**src/rtl/robs_pkg.sv**
```systemverilog
// Shared definitions for the Robertson-style signed divider.
//   div_state_t : divider FSM states (IDLE, ITER, FIX, DONE)
//   most_neg()  : most-negative two's-complement value for a given width,
//                 returned zero-extended to 64 bits
package robs_pkg;

    typedef enum logic [1:0] {
        IDLE = 2'd0,
        ITER = 2'd1,
        FIX  = 2'd2,
        DONE = 2'd3
    } div_state_t;

    function automatic logic [63:0] most_neg(input int width);
        return 64'(1) << (width - 1);
    endfunction

endpackage

```
**src/rtl/robs_div_step.sv**
```systemverilog
// One combinational restoring-division step on magnitudes.
//   a_i [WIDTH:0]   : partial remainder A before the step
//   q_i [WIDTH-1:0] : dividend/quotient shift register Q before the step
//   m_i [WIDTH-1:0] : divisor magnitude M
//   a_o, q_o        : A and Q after shift, trial subtract and select
module robs_div_step #(
    parameter int WIDTH = 8
) (
    input  logic [WIDTH:0]   a_i,
    input  logic [WIDTH-1:0] q_i,
    input  logic [WIDTH-1:0] m_i,
    output logic [WIDTH:0]   a_o,
    output logic [WIDTH-1:0] q_o
);

    logic [WIDTH+1:0] shifted;
    logic [WIDTH+1:0] trial;

    // One extra bit beyond A keeps the trial difference's sign unambiguous.
    assign shifted = {a_i, q_i[WIDTH-1]};
    assign trial   = shifted - {2'b00, m_i};

    always_comb begin
        a_o = shifted[WIDTH:0];
        q_o = {q_i[WIDTH-2:0], 1'b0};
        if (!trial[WIDTH+1]) begin
            a_o = trial[WIDTH:0];
            q_o = {q_i[WIDTH-2:0], 1'b1};
        end
    end

endmodule

```
**src/rtl/robs_divider.sv**
```systemverilog
// Sequential signed divider: restoring division on operand magnitudes,
// followed by a sign-fix step (rounds toward zero, remainder takes the
// dividend's sign).
//   clk, reset             : clock, synchronous active-high reset
//   start                  : request, sampled only in IDLE
//   dividend, divisor      : signed operands, captured on the accepting edge
//   quotient, remainder    : registered signed results
//   busy                   : state != IDLE
//   done                   : one-cycle pulse when results are valid
//   div_by_zero, overflow  : result flags, updated together with results
//   state_o                : current FSM state (debug)
// Handshake: a request is accepted on the edge where start=1 and the FSM is
// IDLE; any start seen while busy (including the DONE cycle) is ignored.
import robs_pkg::*;

module robs_divider #(
    parameter int WIDTH = 8
) (
    input  logic             clk,
    input  logic             reset,
    input  logic             start,
    input  logic [WIDTH-1:0] dividend,
    input  logic [WIDTH-1:0] divisor,
    output logic [WIDTH-1:0] quotient,
    output logic [WIDTH-1:0] remainder,
    output logic             busy,
    output logic             done,
    output logic             div_by_zero,
    output logic             overflow,
    output div_state_t       state_o
);

    localparam int CW = $clog2(WIDTH + 1);
    localparam logic [WIDTH-1:0] MOST_NEG = WIDTH'(most_neg(WIDTH));

    div_state_t       state_q;
    logic [WIDTH:0]   a_q;
    logic [WIDTH-1:0] q_q, m_q;
    logic [WIDTH-1:0] dvd_q, dvs_q;
    logic             sign_q_q, sign_r_q;
    logic [CW-1:0]    cnt_q;
    logic [WIDTH-1:0] quot_q, rem_q;
    logic             done_q, dz_q, ov_q;

    logic [WIDTH:0]   a_d;
    logic [WIDTH-1:0] q_d;

    robs_div_step #(.WIDTH(WIDTH)) u_step (
        .a_i (a_q),
        .q_i (q_q),
        .m_i (m_q),
        .a_o (a_d),
        .q_o (q_d)
    );

    always_ff @(posedge clk) begin
        if (reset) begin
            state_q  <= IDLE;
            a_q      <= '0;
            q_q      <= '0;
            m_q      <= '0;
            dvd_q    <= '0;
            dvs_q    <= '0;
            sign_q_q <= 1'b0;
            sign_r_q <= 1'b0;
            cnt_q    <= '0;
            quot_q   <= '0;
            rem_q    <= '0;
            done_q   <= 1'b0;
            dz_q     <= 1'b0;
            ov_q     <= 1'b0;
        end else begin
            done_q <= 1'b0;
            case (state_q)
                IDLE: begin
                    if (start) begin
                        // Magnitude of the most-negative value fits unsigned.
                        q_q      <= dividend[WIDTH-1] ? -dividend : dividend;
                        m_q      <= divisor[WIDTH-1]  ? -divisor  : divisor;
                        a_q      <= '0;
                        dvd_q    <= dividend;
                        dvs_q    <= divisor;
                        sign_q_q <= dividend[WIDTH-1] ^ divisor[WIDTH-1];
                        sign_r_q <= dividend[WIDTH-1];
                        cnt_q    <= CW'(WIDTH);
                        dz_q     <= 1'b0;
                        ov_q     <= 1'b0;
                        state_q  <= (divisor == '0) ? FIX : ITER;
                    end
                end
                ITER: begin
                    a_q   <= a_d;
                    q_q   <= q_d;
                    cnt_q <= cnt_q - CW'(1);
                    if (cnt_q == CW'(1)) begin
                        state_q <= FIX;
                    end
                end
                FIX: begin
                    if (dvs_q == '0) begin
                        quot_q <= '1;
                        rem_q  <= dvd_q;
                        dz_q   <= 1'b1;
                    end else begin
                        // MOST_NEG / -1 wraps naturally: |Q| = 2^(W-1), negated stays put.
                        quot_q <= sign_q_q ? -q_q : q_q;
                        rem_q  <= sign_r_q ? -a_q[WIDTH-1:0] : a_q[WIDTH-1:0];
                        ov_q   <= (dvd_q == MOST_NEG) && (dvs_q == '1);
                    end
                    done_q  <= 1'b1;
                    state_q <= DONE;
                end
                DONE: begin
                    state_q <= IDLE;
                end
                default: state_q <= IDLE;
            endcase
        end
    end

    assign quotient    = quot_q;
    assign remainder   = rem_q;
    assign busy        = (state_q != IDLE);
    assign done        = done_q;
    assign div_by_zero = dz_q;
    assign overflow    = ov_q;
    assign state_o     = state_q;

endmodule

```
**config.mk**
```make
export PLATFORM = asap7
export DESIGN_NAME = robs_divider
export DESIGN_NICKNAME = d
export VERILOG_FILES = /design/src/rtl/robs_pkg.sv /design/src/rtl/robs_div_step.sv /design/src/rtl/robs_divider.sv
export SDC_FILE = /design/constraint.sdc
export NUM_CORES = 1
export LEC_CHECK = 0
export BUFFER_PORTS_ARGS = -buffer_cell BUFx2_ASAP7_75t_R
export CAP_MARGIN = 20
export CORE_MARGIN = 2
export CORE_UTILIZATION = 55
export CORNER = TC
export DETAILED_ROUTE_END_ITERATION = 8
export GPL_TIMING_DRIVEN = 0
export PLACE_DENSITY = 0.74
export SKIP_LAST_GASP = 1
export SYNTH_ARGS = -nofsm -noshare
export SYNTH_HDL_FRONTEND = slang
export SYNTH_SLANG_ARGS = --single-unit
```
**constraint.sdc**
```tcl
# times in ps, capacitances in fF
create_clock -name clk -period 440 [get_ports clk]
set_input_delay 88 -clock clk [delete_from_list [all_inputs] [get_ports clk]]
set_output_delay 88 -clock clk [all_outputs]
set_load 10 [all_outputs]
```
==> reports/summary.txt <==
======================================================================================
Design area                                                                 65.06 um^2
Ratio of final minimum period to clock period                                   0.8613
Top fanout value on the critical path                                               10
Switching share of power                                                        0.3811
Post-synthesis instance area                                                58.70 um^2
Synthesized Nets                                                                   477
Seq/Total Area, Yosys                                                           0.3279
Chip Width                                                                    14.33 um
Number of input and output port buffers inserted                                    38
Post-Route Setup TNS                                                              0 ps
Worst skew pair latency                                                          65 ps
Time the worst path needs with I/O delays and setup                           379.0 ps
R2R Path End                                                              a_q[0]$_SDFFE_PP0P_
Min-Delay Path Depth                                                                 3
Average detailed-routed wire length per instance                              2.065 um
Post-detailed-route via-to-cell ratio                                            7.296
Area of the die                                                             205.3 um^2
Category of the most critical setup path                                    reg -> reg
Antenna-violating nets left                                                          0
Maximum number of pins on one net before global-route repair                        12
CTS Buf Count                                                                        9
Total instance count after detailed placement                                      569
Final net count                                                                    526
Power density cells                                                       9967 mW/mm^2
Core Rows                                                                           37
Cell count after synthesis                                                         457
Buffers inserted during post-CTS setup optimization                                  0
M4 layer usage reported by global route                                        0.01658
Yosys warning count                                                                  1
Final Slew Violations                                                                0
Post-detailed-placement half-perimeter wirelength                             945.5 um
CTS resizes                                                                          0
M2 GRT Util                                                                     0.1602
Total overflow reported by the global router                                         0
Count of hold-fix buffers inserted at cts                                            0
GR M3 Demand/Resource                                                           0.1426
Worst supply voltage drop on vdd                                              3.469 mV
Endpoints failing hold                                                               0
Cell at the root of the clock tree                                        BUFx2_ASAP7_75t_R
Critical path required time                                                     500 ps
Worst hold margin                                                             46.79 ps
Share of final-layout standard cells stronger than drive strength 1             0.4431
Inserted Diodes                                                                      0
Number of distinct library cells after synthesis                                    39
Post-Layout Cell Count                                                             584
Worst Hold Endpoint                                                       quotient[7]$_SDFFE_PP0P_
Area of the placeable core                                                  102.5 um^2
Clock tree from TritonCTS                                                         done
FMAX                                                                         2.639 GHz
Commonest cells after routing, fill and taps aside                        BUFx2_ASAP7_75t_R (69), DFFHQNx1_ASAP7_75t_R (66), INVx1_ASAP7_75t_R (51)
Global-route wire length before repair                                         1907 um
Startpoint kind of the worst setup timing path                                    flop
Pin slew with the least headroom to its limit                                 102.7 ps
Number of maximum-capacitance constraint violations                                  0
Hold Path Class                                                              in -> reg
Area post-placement                                                         63.63 um^2
Worst-path clk slew                                                              34 ps
Data arrival time at the worst-slack endpoint                                   439 ps
DRT Wirelength                                                                 1206 um
First-pass detailed-route iteration total                                            4
Number of buffers between clock root and the deepest sink                            2
Clk sink count                                                                      66
Die Ht                                                                        14.33 um
Net load switching power                                                   0.0002471 W
Length in cells of the worst reg-to-reg path                                        10
CTS H-Tree Depth                                                                     3
Element type at the critical path end                                             flop
Most Used Layer, Global Route                                                       M2
Global router's overall resource usage                                         0.07047
Part of the total power dissipated in sequential elements                        0.365
Detailed Route Iter0 Violations                                                     93
Clock power share                                                                0.174
Internal power summed over all cells                                       0.0004012 W
Starting density of the core                                                    0.5727
Number of top-level design ports                                                    41
Total power                                                                0.0006484 W
Weighted congestion reported at the end of routability-driven placement         0.5803
Total setup violations reported at the end of the flow                               0
Residual DRC count                                                                   0
Synthesized area divided by synthesized cell count                         0.1284 um^2
Setup slack of the most critical reg-to-reg path                                 61 ps
Via count                                                                        4,261
Result of the run                                                         finished, final reports clean
Vias in the first global route                                                   3,875
Skew final                                                                    6.711 ps
Number of storage elements in the synthesis netlist                                 66
Combinational fraction of design power                                           0.460
Static power due to leakage                                                   57.14 nW
Unrepaired setup endpoints after global routing                                     no
Layout area overhead                                                            10.83%
Reg-to-reg critical path startpoint                                       m_q[0]$_SDFFE_PP0P_
Most frequent standard cell in the layout excluding fill and tap cells    BUFx2_ASAP7_75t_R
Slew headroom                                                                   0.6790
Hold Path Origin                                                                 reset
======================================================================================
worst max-delay path by stage:
stage	from	cells past startpoint	endpoint	slack, ps
floorplan	m_q[0]$_SDFFE_PP0P_	10	a_q[7]$_SDFFE_PP0P_	88
global placement	m_q[0]$_SDFFE_PP0P_	10	a_q[7]$_SDFFE_PP0P_	69
detailed placement	m_q[0]$_SDFFE_PP0P_	10	a_q[7]$_SDFFE_PP0P_	67
CTS	m_q[0]$_SDFFE_PP0P_	10	a_q[0]$_SDFFE_PP0P_	65
global route	m_q[0]$_SDFFE_PP0P_	10	a_q[0]$_SDFFE_PP0P_	54
finish	m_q[0]$_SDFFE_PP0P_	10	a_q[0]$_SDFFE_PP0P_	61
synth_stat cells:
master	instances	area, um^2
DFFHQNx1_ASAP7_75t_R	66	19.25
INVx1_ASAP7_75t_R	51	2.231
NAND2x1_ASAP7_75t_R	40	3.499
OA211x2_ASAP7_75t_R	33	3.849
AND2x2_ASAP7_75t_R	29	2.537
XNOR2x2_ASAP7_75t_R	29	4.651
AO21x1_ASAP7_75t_R	22	1.925
BUFx2_ASAP7_75t_R	22	1.604
OA21x2_ASAP7_75t_R	20	2.041
OR2x2_ASAP7_75t_R	19	1.662
OR3x1_ASAP7_75t_R	14	1.225
AO221x1_ASAP7_75t_R	12	1.750
NOR2x1_ASAP7_75t_R	11	0.9623
OAI21x1_ASAP7_75t_R	10	1.166
OAI22x1_ASAP7_75t_R	10	1.458
AND3x1_ASAP7_75t_R	9	0.7873
AND4x1_ASAP7_75t_R	6	0.6124
AO22x1_ASAP7_75t_R	6	0.7873
AOI21x1_ASAP7_75t_R	5	0.5832
OR4x1_ASAP7_75t_R	5	0.5103
XOR2x2_ASAP7_75t_R	5	0.8019
AND5x1_ASAP7_75t_R	3	0.3499
AO32x1_ASAP7_75t_R	3	0.3499
NOR3x1_ASAP7_75t_R	3	0.4811
OA222x2_ASAP7_75t_R	3	0.5249
AOI211x1_ASAP7_75t_R	2	0.3499
AOI22x1_ASAP7_75t_R	2	0.2916
BUFx6f_ASAP7_75t_R	2	0.2916
INVx2_ASAP7_75t_R	2	0.1166
MAJx2_ASAP7_75t_R	2	0.2624
OA31x2_ASAP7_75t_R	2	0.4374
XNOR2x1_ASAP7_75t_R	2	0.3499
AO33x2_ASAP7_75t_R	1	0.1458
AOI221x1_ASAP7_75t_R	1	0.2041
BUFx3_ASAP7_75t_R	1	0.08748
FAx1_ASAP7_75t_R	1	0.2041
INVx3_ASAP7_75t_R	1	0.07290
NOR2x2_ASAP7_75t_R	1	0.1458
OA22x2_ASAP7_75t_R	1	0.1458
power by group through the flow:
stage / clock network, W / logic, W / registers (W)
final: 0.000113 / 0.000299 / 0.000237
after floorplan: 0 / 0.000262 / 0.000242
after global placement: 0 / 0.000295 / 0.000245
after CTS: 0.000113 / 0.000298 / 0.000237
after global routing: 0.000119 / 0.000311 / 0.000239
after detailed placement: 0 / 0.000298 / 0.000245
per-stage QoR:
stage                     utilization  setup slack (ps)
after floorplan                     -             88.02
after global placement         0.6208             69.06
after detailed placement       0.6208             66.90
after CTS                      0.6347             65.50
after global routing           0.6347             53.75
final                          0.6347             61.01
kinds of logic (layout without fill, tap and decap cells):
| family | after synthesis | count (layout) | share of synthesized area |
|---|---|---|---|
| xor+xnor | 36 | 36 | 0.09886 |
| fa+ha+maj | 3 | 3 | 0.007948 |
| buf+inv | 79 | 132 | 0.07501 |
| flops | 66 | 66 | 0.3279 |
| simple gates | 140 | 140 | 0.2176 |
| compound gates | 133 | 133 | 0.2727 |
sequential cells by signal, indices dropped and copies added, names as in the netlist, 2 cells and up:
name / count
quotient: 8
remainder: 8
a_q: 9
m_q: 8
dvs_q: 7
q_q: 8
state_o: 2
dvd_q: 8
cnt_q: 4
worst max-delay path, cell delays in order (launching register included):
cell and delay [ps]:
DFFHQNx1_ASAP7_75t_R 75, INVx1_ASAP7_75t_R 21, AND2x2_ASAP7_75t_R 27, FAx1_ASAP7_75t_R 38, AO21x1_ASAP7_75t_R 30, AO221x1_ASAP7_75t_R 29, AO32x1_ASAP7_75t_R 29, BUFx6f_ASAP7_75t_R 25
NOR2x2_ASAP7_75t_R 25, OR3x1_ASAP7_75t_R 36, AO33x2_ASAP7_75t_R 39
layout make-up:
class / count / area (um^2)
fillers: 570 / 37.44
repair buffers: 38 / 2.770
multi-input cells: 312 / 35.05
clock inverters: 3 / 0.2479
clock buffers: 12 / 1.181
plain buffers: 25 / 1.983
well taps: 74 / 2.158
flip-flops and latches: 66 / 19.25
inverters: 54 / 2.420
routing by layer:
| metal | up-vias | wire length, um |
|---|---|---|
| M4 | 34 | 92 |
| M1 | 1678 | - |
| M7 | - | 0 |
| M5 | 0 | 32 |
| M6 | 0 | 0 |
| M2 | 2351 | 493 |
| M3 | 198 | 588 |
Note: power is estimated with default switching activity, not from simulation.
